==> config.mk <==
export PLATFORM = asap7
export DESIGN_NAME = incoming_response_buffer_flat
export DESIGN_NICKNAME = d
export VERILOG_FILES = /design/src/rtl/incoming_response_buffer_if.sv /design/src/rtl/incoming_response_buffer.sv /design/src/flat_wrapper.sv
export SDC_FILE = /design/constraint.sdc
export NUM_CORES = 1
export LEC_CHECK = 0
export ABC_AREA = 1
export BUFFER_PORTS_ARGS = -buffer_cell BUFx3_ASAP7_75t_R
export CORE_ASPECT_RATIO = 1.2
export CORE_UTILIZATION = 28
export CORNER = BC
export CTS_CLUSTER_DIAMETER = 40
export CTS_CLUSTER_SIZE = 10
export DETAILED_ROUTE_END_ITERATION = 8
export PLACE_DENSITY = 0.56
export SYNTH_ARGS = -nofsm -noshare
export SYNTH_HDL_FRONTEND = slang
export SYNTH_SLANG_ARGS = --single-unit
==> constraint.sdc <==
# times in ps, capacitances in fF
create_clock -name clk -period 450 [get_ports clk]
set_clock_uncertainty 10 [all_clocks]
set_input_delay 22.5 -clock clk [delete_from_list [all_inputs] [get_ports clk]]
set_output_delay 22.5 -clock clk [all_outputs]
set_load 5 [all_outputs]
==> src/rtl/incoming_response_buffer_if.sv <==
// R-channel beat interface shared by the AXI slave side and the ordering unit side.
interface r_if #(
  parameter int ID_WIDTH   = 4,
  parameter int DATA_WIDTH = 64,
  parameter int RESP_WIDTH = 2
);
  logic [ID_WIDTH-1:0]   id;
  logic [DATA_WIDTH-1:0] data;
  logic [RESP_WIDTH-1:0] resp;
  logic                  last;
  logic                  valid;
  logic                  ready;

  modport receiver (input id, data, resp, last, valid, output ready);
  modport sender   (output id, data, resp, last, valid, input ready);
endinterface

==> src/rtl/incoming_response_buffer.sv <==
// In-order FIFO for AXI R beats between the slave and r_ordering_unit.
// Optional high-water-mark output enabled by INCOMING_RESP_BUF_STATS_EN.
module incoming_response_buffer #(
  parameter int ID_WIDTH     = 4,
  parameter int DATA_WIDTH   = 64,
  parameter int RESP_WIDTH   = 2,
  parameter int DEPTH        = 8,
  parameter int AFULL_THRESH = 6
) (
  input  logic                       clk,
  input  logic                       rst,
  r_if.receiver                      r_in,
  r_if.sender                        r_out,
  output logic [$clog2(DEPTH+1)-1:0] count,
  output logic [$clog2(DEPTH+1)-1:0] bursts,
  output logic                       almost_full,
  output logic                       err_seen,
  input  logic                       err_clr
`ifdef INCOMING_RESP_BUF_STATS_EN
  ,
  output logic [$clog2(DEPTH+1)-1:0] hwm
`endif
);

  localparam int PTR_W   = $clog2(DEPTH);
  localparam int CNT_W   = $clog2(DEPTH+1);
  localparam int ENTRY_W = ID_WIDTH + DATA_WIDTH + RESP_WIDTH + 1;

  logic [ENTRY_W-1:0] mem_r [DEPTH];
  logic [PTR_W-1:0]   wr_ptr_r, rd_ptr_r, wr_ptr_nxt_s, rd_ptr_nxt_s;
  logic [CNT_W-1:0]   count_r, count_nxt_s, bursts_r, bursts_nxt_s;
  logic               afull_r, afull_nxt_s, err_r, err_nxt_s;
  logic               full_s, empty_s, push_s, pop_s, push_last_s, pop_last_s;
  logic [ENTRY_W-1:0] head_s;

  // Handshake decode, head selection and next-state computation.
  always_comb begin
    full_s       = (count_r == CNT_W'(DEPTH));
    empty_s      = (count_r == {CNT_W{1'b0}});
    push_s       = r_in.valid & ~full_s;
    pop_s        = ~empty_s & r_out.ready;
    head_s       = {ENTRY_W{1'b0}};
    wr_ptr_nxt_s = wr_ptr_r;
    rd_ptr_nxt_s = rd_ptr_r;
    count_nxt_s  = count_r;
    bursts_nxt_s = bursts_r;
    err_nxt_s    = err_r;

    if (~empty_s) begin
      head_s = mem_r[rd_ptr_r];
    end else begin
      head_s = {ENTRY_W{1'b0}};
    end
    push_last_s = push_s & r_in.last;
    pop_last_s  = pop_s & head_s[0];

    if (push_s) begin
      if (wr_ptr_r == PTR_W'(DEPTH-1)) begin
        wr_ptr_nxt_s = {PTR_W{1'b0}};
      end else begin
        wr_ptr_nxt_s = wr_ptr_r + PTR_W'(1);
      end
    end else begin
      wr_ptr_nxt_s = wr_ptr_r;
    end

    if (pop_s) begin
      if (rd_ptr_r == PTR_W'(DEPTH-1)) begin
        rd_ptr_nxt_s = {PTR_W{1'b0}};
      end else begin
        rd_ptr_nxt_s = rd_ptr_r + PTR_W'(1);
      end
    end else begin
      rd_ptr_nxt_s = rd_ptr_r;
    end

    case ({push_s, pop_s})
      2'b10:   count_nxt_s = count_r + CNT_W'(1);
      2'b01:   count_nxt_s = count_r - CNT_W'(1);
      default: count_nxt_s = count_r;
    endcase

    case ({push_last_s, pop_last_s})
      2'b10:   bursts_nxt_s = bursts_r + CNT_W'(1);
      2'b01:   bursts_nxt_s = bursts_r - CNT_W'(1);
      default: bursts_nxt_s = bursts_r;
    endcase

    // An error beat arriving with err_clr keeps the flag set.
    if (push_s & r_in.resp[1]) begin
      err_nxt_s = 1'b1;
    end else if (err_clr) begin
      err_nxt_s = 1'b0;
    end else begin
      err_nxt_s = err_r;
    end

    afull_nxt_s = (count_nxt_s >= CNT_W'(AFULL_THRESH));
  end

  // Control state; reset discards all buffered beats immediately.
  always_ff @(posedge clk or posedge rst) begin
    if (rst) begin
      wr_ptr_r <= {PTR_W{1'b0}};
      rd_ptr_r <= {PTR_W{1'b0}};
      count_r  <= {CNT_W{1'b0}};
      bursts_r <= {CNT_W{1'b0}};
      afull_r  <= 1'b0;
      err_r    <= 1'b0;
    end else begin
      wr_ptr_r <= wr_ptr_nxt_s;
      rd_ptr_r <= rd_ptr_nxt_s;
      count_r  <= count_nxt_s;
      bursts_r <= bursts_nxt_s;
      afull_r  <= afull_nxt_s;
      err_r    <= err_nxt_s;
    end
  end

  // Beat storage; contents are qualified by count so need no reset.
  always_ff @(posedge clk) begin
    if (push_s) begin
      mem_r[wr_ptr_r] <= {r_in.id, r_in.data, r_in.resp, r_in.last};
    end
  end

`ifdef INCOMING_RESP_BUF_STATS_EN
  logic [CNT_W-1:0] hwm_r;

  // Peak occupancy since reset.
  always_ff @(posedge clk or posedge rst) begin
    if (rst) begin
      hwm_r <= {CNT_W{1'b0}};
    end else if (count_nxt_s > hwm_r) begin
      hwm_r <= count_nxt_s;
    end else begin
      hwm_r <= hwm_r;
    end
  end

  assign hwm = hwm_r;
`endif

  assign r_in.ready  = ~full_s;
  assign r_out.valid = ~empty_s;
  assign {r_out.id, r_out.data, r_out.resp, r_out.last} = head_s;
  assign count       = count_r;
  assign bursts      = bursts_r;
  assign almost_full = afull_r;
  assign err_seen    = err_r;

endmodule
==> src/flat_wrapper.sv <==
// flat-port wrapper written by rule: the top's interface ports become plain ports
module incoming_response_buffer_flat 
#(
  parameter int ID_WIDTH     = 4,
  parameter int DATA_WIDTH   = 64,
  parameter int RESP_WIDTH   = 2,
  parameter int DEPTH        = 8,
  parameter int AFULL_THRESH = 6
)
  (clk, rst, count, bursts, almost_full, err_seen, err_clr, r_in_id, r_in_data, r_in_resp, r_in_last, r_in_valid, r_in_ready, r_out_id, r_out_data, r_out_resp, r_out_last, r_out_valid, r_out_ready);
  r_if #(.ID_WIDTH(ID_WIDTH), .DATA_WIDTH(DATA_WIDTH), .RESP_WIDTH(RESP_WIDTH)) r_in_i ();
  r_if #(.ID_WIDTH(ID_WIDTH), .DATA_WIDTH(DATA_WIDTH), .RESP_WIDTH(RESP_WIDTH)) r_out_i ();
  input  logic clk;
  input  logic rst;
  output logic [$clog2(DEPTH+1)-1:0] count;
  output logic [$clog2(DEPTH+1)-1:0] bursts;
  output logic almost_full;
  output logic err_seen;
  input  logic err_clr;
  input wire logic [$bits(r_in_i.id)-1:0] r_in_id;
  input wire logic [$bits(r_in_i.data)-1:0] r_in_data;
  input wire logic [$bits(r_in_i.resp)-1:0] r_in_resp;
  input wire logic [$bits(r_in_i.last)-1:0] r_in_last;
  input wire logic [$bits(r_in_i.valid)-1:0] r_in_valid;
  output wire logic [$bits(r_in_i.ready)-1:0] r_in_ready;
  output wire logic [$bits(r_out_i.id)-1:0] r_out_id;
  output wire logic [$bits(r_out_i.data)-1:0] r_out_data;
  output wire logic [$bits(r_out_i.resp)-1:0] r_out_resp;
  output wire logic [$bits(r_out_i.last)-1:0] r_out_last;
  output wire logic [$bits(r_out_i.valid)-1:0] r_out_valid;
  input wire logic [$bits(r_out_i.ready)-1:0] r_out_ready;
  assign r_in_i.id = r_in_id;
  assign r_in_i.data = r_in_data;
  assign r_in_i.resp = r_in_resp;
  assign r_in_i.last = r_in_last;
  assign r_in_i.valid = r_in_valid;
  assign r_in_ready = r_in_i.ready;
  assign r_out_id = r_out_i.id;
  assign r_out_data = r_out_i.data;
  assign r_out_resp = r_out_i.resp;
  assign r_out_last = r_out_i.last;
  assign r_out_valid = r_out_i.valid;
  assign r_out_i.ready = r_out_ready;
  incoming_response_buffer #(.ID_WIDTH(ID_WIDTH), .DATA_WIDTH(DATA_WIDTH), .RESP_WIDTH(RESP_WIDTH), .DEPTH(DEPTH), .AFULL_THRESH(AFULL_THRESH)) u_core (.clk(clk), .rst(rst), .r_in(r_in_i), .r_out(r_out_i), .count(count), .bursts(bursts), .almost_full(almost_full), .err_seen(err_seen), .err_clr(err_clr));
endmodule
==> flow_summary.ini, run 1 <==
[status]
run_status = completed

[yosys]
synth_area_leader_cell = DFFHQNx1
syn_inst = 2862
ys_async_sr_fraction_pct = 2.740
syn_area_per_cell_um2 = 0.1332
yosysUniqueCellTypes = 30
ys.flop_type = DFFHQNx1
syn_area_um2 = 381.3
yosysWarnings = 1
ys_seq_area_share_pct = 45.02
synth_top_area_share_pct = 43.43
synth_area_leaders = DFFHQNx1 (43%), AO21x1 (16%), OA21x2 (15%)
synth-seq-cells = 584

[floorplanning]
die-width_um = 35.69
die_y_um = 42.43
start_util_pct = 28.18
io_pins = 159
die-area_um2 = 1514
num_rows = 149
core_um2 = 1353

[critical_path]
endpoint = r_out_data[21]
cp_data_required_time_ps = 418
startpoint_type = register
ff2ff_setup_slack_ps = 78
r2r-start = u_core.rd_ptr_r[1]
crit_type = register to primary output
timing.rr.end = u_core.bursts[2]
critPathMaxFanout = 45
cp.arrival_ps = 386
r2r_cells = 10
crit_start = u_core.rd_ptr_r[1]
worstSetupEndpointType = primary output

[place]
placedCellCount = 3240
place.gp.congestion = 0.5283
place_area_um2 = 395.0
io_buffers = 158
dp_hpwl_um = 5315

[drt]
drt_iter0_markers = 401
remaining_drc_errors = 0
post_drt_wl_per_cell_um = 2.548
via_per_inst = 7.416
dr.pass1.iters = 4
dr_total_vias = 27450
routed_wl_um = 9432
ant_nets = 0

[clock_tree]
cts_htree_levels = 3
cts_sinks = 584
cts-resized-gates = 0
cts_buffers = 68
holdBufCountCts = 380
postCtsSetupBuffers = 0
clockBufferDepth = 3
clk_latency_ps = 77
cts.reportedPaths.clkPinSlew_ps = 9
tritoncts = done
clockRootBuffer = BUFx8

[grt]
top_usage_layer = M2
grt_util_m4_pct = 1.543
grt_max_degree = 134
grt_use_m3_pct = 14.70
grt_pass1_wl_um = 14200
overflow = 0
m2_usage_pct = 18.20
grt_pass1_vias = 25160
grt.total_usage_pct = 7.348

[pwr]
internal-power_mw = 8.454
p_clk_share_pct = 16.8
power.switching_mw = 4.551
ir_drop_v = 0.006518
p_sw_share_pct = 35.00
power.density_nw_per_um2 = 29210
leakage_nw = 267.0
power_frac_seq_pct = 33.4
power_frac_comb_pct = 49.8

[timing]
tightest_slew_ps = 255.1
rsz0062_at_grt = no
max_slew_margin_pct = 20.27
post-route-period-util_pct = 93.05
finalMaxSlewViolations = 0
fmax_mhz = 2388
hold_viol = 0
setup_violations = 0
tns_ps = 0
layout_min_cycle_time_ps = 418.7

[cells_and_area]
drive_gt1_share_pct = 38.81
diodes = 0
stdcell_area_um2 = 445.3
layout.nets = 3395
fin_cells = 3702
area_growth_pct = 16.78
post-route-util_pct = 32.90

[worst_hold_path]
hold_class = input port to asynchronous set/reset pin

[flow_run]
max-cap-violations = 0
-- cells by family (layout without fill, tap and decap cells) --
family / Yosys count / count (layout) / share of synthesized area (%)
other: 1 / 16 / 0.01147
adder cells (fa/ha/maj): 2 / 2 / 0.1071
XOR/XNOR: 10 / 10 / 0.4206
AO/OA/AOI/OAI: 1366 / 1366 / 34.23
buffers and inverters: 279 / 731 / 5.704
flip-flops: 584 / 584 / 45.02
AND/OR/NAND/NOR: 620 / 620 / 14.51
-- area by class of cell --
class                           instances  area, µm²
Inverter                               37      1.750
Clock inverter                          6      1.298
Tie cell                               16     0.6998
Fill cell                            6222      908.1
Tap cell                              373      10.88
Multi-Input combinational cell       1998      187.9
Sequential cell                       584      171.7
Timing Repair Buffer                  612      49.75
Clock buffer                           76      21.33
-- synth_stat cells, types with 5 or more instances --
cell and instances:
NAND2x2 5, OA21x2 566, AOI21x1 83, NOR2x1 14
XOR2x2 10, NAND2x1 580, BUFx3 88, INVx1 33
OAI21x1 11, DFFASRHQNx1 16, AO21x1 705, DFFHQNx1 568
BUFx2 144, NAND3x1 6
-- worst min-delay path by stage --
| stage | from | endpoint | slack [ps] | cells after the start |
|---|---|---|---|---|
| after floorplan | r_in_valid | u_core.err_seen | 17 | 1 |
| after global placement | err_clr | u_core.err_seen | 29 | 3 |
| after detailed placement | err_clr | u_core.err_seen | 29 | 3 |
| after CTS | r_in_data[3] | u_core.mem_r[6][6] | 0.02 | 6 |
| after global routing | rst | u_core.almost_full | 2 | 7 |
| final | rst | u_core.almost_full | 5 | 7 |
-- power groups by stage --
stage                     Sequential, mW  Clock, mW  Combinational [mW]
after floorplan                     4.32          0                5.28
after global placement              4.39          0                6.27
after detailed placement            4.38          0                6.28
after CTS                           4.34       2.21                6.50
after global routing                4.39       2.28                6.79
final                               4.34       2.18                6.48
-- flip-flops by register name, indices dropped and copies added, names as in the netlist --
signal	count
u_core.almost_full	1
u_core.bursts	4
u_core.count	4
u_core.err_seen	1
u_core.mem_r	568
u_core.rd_ptr_r	3
u_core.wr_ptr_r	3
-- through the flow --
stage / setup WS (ps) / total power, mW / hold slack (ps)
floorplan: 162.3 / 9.593 / 17.05
global placement: 80.91 / 10.66 / 28.82
detailed placement: 83.08 / 10.66 / 29.20
CTS: 32.61 / 13.04 / 0.02275
global route: 10.51 / 13.45 / 2.192
finish: 31.29 / 13.01 / 5.225
-- placed cells by master (no fill, tap or decap), drive strengths merged --
cell type and n:
AND2 4, AND3 3, AND4 1, AO21 705
AO32 1, AOI21 83, BUF 688, CKINVDC 2
DFFASRHQN 16, DFFHQN 568, FA 2, INV 41
NAND2 585, NAND3 6, NOR2 15, NOR3 2
OA21 566, OAI21 11, OR4 4, TIEHI 16
XOR2 10
-- metal layers --
layer / part of all wire, % / wire (µm)
M5: 1.9 / 180
M3: 48 / 4507
M7: 0 / 0
M6: 0 / 0
M4: 6.7 / 636
M2: 44 / 4107
-- critical path, cell delays in order (launching register included) --
cell         delay [ps]
DFFASRHQNx1          80
INVx3                62
BUFx6f               37
AO21x1               28
AO21x1               16
AO21x1               17
AOI21x1              11
BUFx3                23
Power figures use the tool's default switching activity.
==> run 2: changes to the inputs <==
Settings changed: GPL_TIMING_DRIVEN from default to 0.
==> flow_summary.ini, run 2 (synthesis gave the netlist of run 1 again) <==
[drt]
remaining_drc_errors = 0
dr_total_vias = 29100
ant_nets = 0
drt_iter0_markers = 382
routed_wl_um = 11090
post_drt_wl_per_cell_um = 2.872
via_per_inst = 7.533
dr.pass1.iters = 4

[critical_path]
worstSetupEndpointType = primary output
cp_data_required_time_ps = 418
r2r-start = u_core.rd_ptr_r[1]
crit_type = register to primary output
crit_start = u_core.rd_ptr_r[1]
timing.rr.end = u_core.bursts[2]
cp.arrival_ps = 369
ff2ff_setup_slack_ps = 108
r2r_cells = 11
critPathMaxFanout = 10
startpoint_type = register

[clock_tree]
clockRootBuffer = BUFx8
clk_latency_ps = 76
cts_buffers = 68
cts_sinks = 584
tritoncts = done
cts-resized-gates = 0
cts_htree_levels = 3
cts.reportedPaths.clkPinSlew_ps = 9
clockBufferDepth = 3

[floorplanning]
start_util_pct = 28.18
num_rows = 149
io_pins = 159
die-area_um2 = 1514
die_y_um = 42.43
die-width_um = 35.69
core_um2 = 1353

[timing]
tightest_slew_ps = 101.4
layout_min_cycle_time_ps = 401.2
fmax_mhz = 2493
setup_violations = 0
layout_setup_ws_ps = 48.83
hold_viol = 0
rsz0062_at_grt = no
max_slew_margin_pct = 68.30
tns_ps = 0
finalMaxSlewViolations = 0
post-route-period-util_pct = 89.15

[worst_hold_path]
min_from = r_in_data[12]
hold_path_depth = 6
hold_class = input port to register
holdPathEnd = u_core.mem_r[4][15]

[cells_and_area]
diodes = 0
fin_cells = 3863
post-route-util_pct = 33.73
drive_gt1_share_pct = 41.43
layout.nets = 3555
top_register = u_core.mem_r
final_common_cell = AO21x1
largest_reg_flops = 568
area_growth_pct = 19.71
final_cell_mix = AO21x1 (705), NAND2x1 (580), DFFHQNx1 (568)

[grt]
grt.total_usage_pct = 8.576
overflow = 0
grt_pass1_wl_um = 15920
grt_max_degree = 17
grt_pass1_vias = 26110

[place]
io_buffers = 157
placedCellCount = 3407
place.gp.congestion = 0.5653
dp_hpwl_um = 7523
pre_cts_ws_ps = 116.1

[pwr]
power.density_nw_per_um2 = 29010
ir_drop_v = 0.005934
leakage_nw = 277.9

[status]
run_status = completed

[flow_run]
max-cap-violations = 0
## run 2: changes by cell type in the layout (fill, tap and decap cells not counted), moves of 4 or more
cell	change
BUFx6f	-26
BUFx2	+137
BUFx3	+43
BUFx12f	+4
OR4x1	+4
OR4x2	-4
## run 2: how the worst max path moves through the flow
stage                                  end  slack (ps)  cells past startpoint
after CTS                   r_out_data[48]          51                      9
after global routing        r_out_data[52]          36                      9
after floorplan           u_core.bursts[2]         162                     10
final                       r_out_data[47]          49                      9
after detailed placement  u_core.bursts[2]         116                     11
after global placement    u_core.bursts[2]         117                     11
## run 2: area by class of cell
cell class / count / area, µm²
plain buffers: 242 / 20.06
clock buffers: 77 / 21.65
clock inverters: 6 / 1.064
fillers: 6385 / 896.9
inverters: 37 / 1.691
multi-input cells: 1998 / 187.8
flip-flops and latches: 584 / 171.7
well taps: 373 / 10.88
tie cells: 16 / 0.6998
repair buffers: 530 / 40.93
## run 2: layer usage
layer	routed length [µm]	part of all wire, %	up-vias	track usage (%)
M2	4540	41	16550	20.61
M6	0	0	0	0
M5	190	1.7	2	1.182
M4	1018	9.2	192	2.401
M1	-	-	10920	-
M7	0	0	-	0
M3	5345	48	1442	17.47
## run 2: where the power goes
group	internal (mW)	total [mW]	switching, mW
clock network	1.36	2.21	0.857
logic	3.45	6.70	3.25
registers	3.69	4.33	0.642
total	8.49	13.2	4.75
## run 2: stage by stage
stage	hold slack, ps	cell area (µm²)	power [mW]
after floorplan	17.05	382.0	9.593
after global routing	4.796	456.5	13.64
after detailed placement	29.06	406.6	10.87
after CTS	0.8372	456.5	13.27
after global placement	29.10	406.6	10.86
final	7.697	456.5	13.24
## run 2: timing repair
action	CTS	global route
setup buffers	0	0
endpoints found under the hold margin	598	0
hold buffers	373	0
## run 2: critical path, cell delays in order (launching register included)
cell	delay, ps
DFFASRHQNx1	38
BUFx2	36
INVx2	37
BUFx2	38
BUFx2	34
AO21x1	21
AO21x1	16
AO21x1	16
AOI21x1	15
BUFx3	22
==> run 3: changes to the inputs <==
Settings changed: REMOVE_ABC_BUFFERS from default to 1.
==> flow_summary.ini, run 3 (synthesis gave the netlist of run 1 again) <==
[status]
run_status = complete, but fails checks
violations = setup timing

[drt]
via_per_inst = 7.335
dr.pass1.iters = 3
remaining_drc_errors = 0
m4WireLength_um = 610
m3_length_um = 4312
drt_iter0_markers = 356
post_drt_wl_per_cell_um = 2.482
drt-m2-wl_um = 4100
ant_nets = 0
routed_wl_um = 9234
dr_total_vias = 27290

[floorplanning]
start_util_pct = 28.18
die-area_um2 = 1514
io_pins = 159
num_rows = 149
die-width_um = 35.69
core_um2 = 1353
die_y_um = 42.43

[critical_path]
cp.arrival_ps = 424
crit_type = register to primary output
crit_chain = BUFx6f, BUFx12f, BUFx12f, CKINVDCx8, BUFx16f, BUFx16f, BUFx4, AO21x1, AO21x1, AOI21x1, BUFx3
r2r-start = u_core.rd_ptr_r[0]
cp_data_required_time_ps = 418
critPathSlowestCell = BUFx4
critPathMaxFanout = 63
max_stage_delay_ps = 53
startpoint_type = register
worstSetupEndpointType = primary output
crit_start = u_core.rd_ptr_r[0]

[cells_and_area]
stdcell_area_um2 = 461.9
multiInputGateArea_um2 = 187.9
seq_area_um2 = 171.7
area_growth_pct = 21.12
final_cell_mix = AO21x1 (705), NAND2x1 (580), DFFHQNx1 (568)
fillCellCount = 6226
top_register = u_core.mem_r
drive_gt1_share_pct = 39.14
diodes = 0
final_common_cell = AO21x1
largest_reg_flops = 568
layout.nets = 3416

[grt]
grt_use_m3_pct = 14.02
grt_pass1_wl_um = 13840
grt_max_degree = 67
grt.total_usage_pct = 7.180
overflow = 0
grt_pass1_vias = 24670
grt_util_m4_pct = 1.531
top_usage_layer = M2
m2_usage_pct = 18.09

[pwr]
power.switching_mw = 4.587
internal-power_mw = 8.760
p_sw_share_pct = 34.37
power_frac_seq_pct = 32.4
leakage_nw = 293.4
power.density_nw_per_um2 = 28900
power_frac_comb_pct = 51.0
p_clk_share_pct = 16.5
ir_drop_v = 0.005564

[worst_hold_path]
hold_class = input port to register
min_from = r_in_data[0]

[place]
place.gp.congestion = 0.5205
place_area_um2 = 408.9
dp_hpwl_um = 5490
io_buffers = 158

[timing]
layout_min_cycle_time_ps = 456.6
max_slew_margin_pct = 50.38
tightest_slew_ps = 158.8
hold_viol = 0
fmax_mhz = 2190
layout_setup_ws_ps = -6.584
rsz0062_at_grt = no
finalMaxSlewViolations = 0
setup_violations = 5
whs_ps = 7.760
post-route-period-util_pct = 101.5

[clock_tree]
clockBufferDepth = 3
cts_sinks = 584
cts_htree_levels = 3
clk_latency_ps = 76
tritoncts = done
clockRootBuffer = BUFx8
cts.reportedPaths.clkPinSlew_ps = 10
cts_buffers = 68

[flow_run]
max-cap-violations = 0
-- run 3: cell types whose count changed in the layout (fill, tap and decap cells not counted), moves of 4 or more --
cell	before	now
BUFx16f	61	110
BUFx2	524	391
OR4x2	0	4
BUFx12f	4	21
BUFx3	245	163
OR4x1	4	0
BUFx12	0	5
-- run 3: layer usage --
| layer | part of all wire [%] | up-vias |
|---|---|---|
| M5 | 2.3 | 0 |
| M7 | 0 | - |
| M1 | - | 10630 |
| M3 | 47 | 1056 |
| M2 | 44 | 15410 |
| M4 | 6.6 | 188 |
| M6 | 0 | 0 |
-- run 3: metrics by stage --
step | total power [mW] | worst slack (ps) | instances | utilization (%) | TNS, ps
4_1_cts | 13.36 | 1.957 | 3710 | 34.01 | 0
3_3_place_gp | 10.49 | -3160 | 3166 | 28.57 | -306854
5_1_grt | 13.81 | 0.4012 | 3720 | 34.13 | 0
3_5_place_dp | 10.94 | -25.54 | 3241 | 30.21 | -27.64
6_report | 13.35 | -6.584 | 3720 | 34.13 | -19.01
2_1_floorplan | 9.855 | -1613 | 2635 | - | -140701
-- run 3: path summary, 6_finish.rpt --
path	to	slack (ps)	cells after the start
setup / recovery	r_out_data[56]	-7	11
hold / removal	u_core.mem_r[6][3]	8	6
setup reg to reg	u_core.bursts[2]	28	16
hold reg to reg	u_core.mem_r[7][57]	34	2
max in group asynchronous	u_core.bursts[2]	404	7
min in group asynchronous	u_core.count[2]	9	7
-- run 3: area by class of cell --
type | count | share of cell area (%)
tie | 16 | 0.1515
sequential | 584 | 37.17
multi-input combinational | 1998 | 40.69
clock inverter | 5 | 0.2494
inverter | 37 | 0.4356
tap | 373 | 2.355
clock buffer | 74 | 4.694
timing repair buffer | 633 | 14.26
-- run 3: what timing repair did --
action / 4_1_cts / 5_1_grt
endpoints found under the setup margin: 53 / 28
hold buffers: 388 / 0
pin swaps: 0 / 5
setup buffers: 1 / 5
resized for setup: 1 / 10
endpoints found under the hold margin: 600 / 0
cloned: 1 / 5
-- run 3: power groups by stage --
| stage | sequential, mW | combinational [mW] | clock [mW] |
|---|---|---|---|
| 2_1_floorplan | 4.48 | 5.38 | 0 |
| 3_3_place_gp | 4.53 | 5.96 | 0 |
| 3_5_place_dp | 4.40 | 6.54 | 0 |
| 6_report | 4.33 | 6.81 | 2.21 |
| 4_1_cts | 4.34 | 6.78 | 2.24 |
| 5_1_grt | 4.38 | 7.13 | 2.30 |
-- run 3: worst max-delay path: cells and delay by family, from the launching register on --
| kind | cells | cell delay [ps] |
|---|---|---|
| flops | 1 | 46 |
| buf+inv | 8 | 185 |
| compound gates | 3 | 47 |
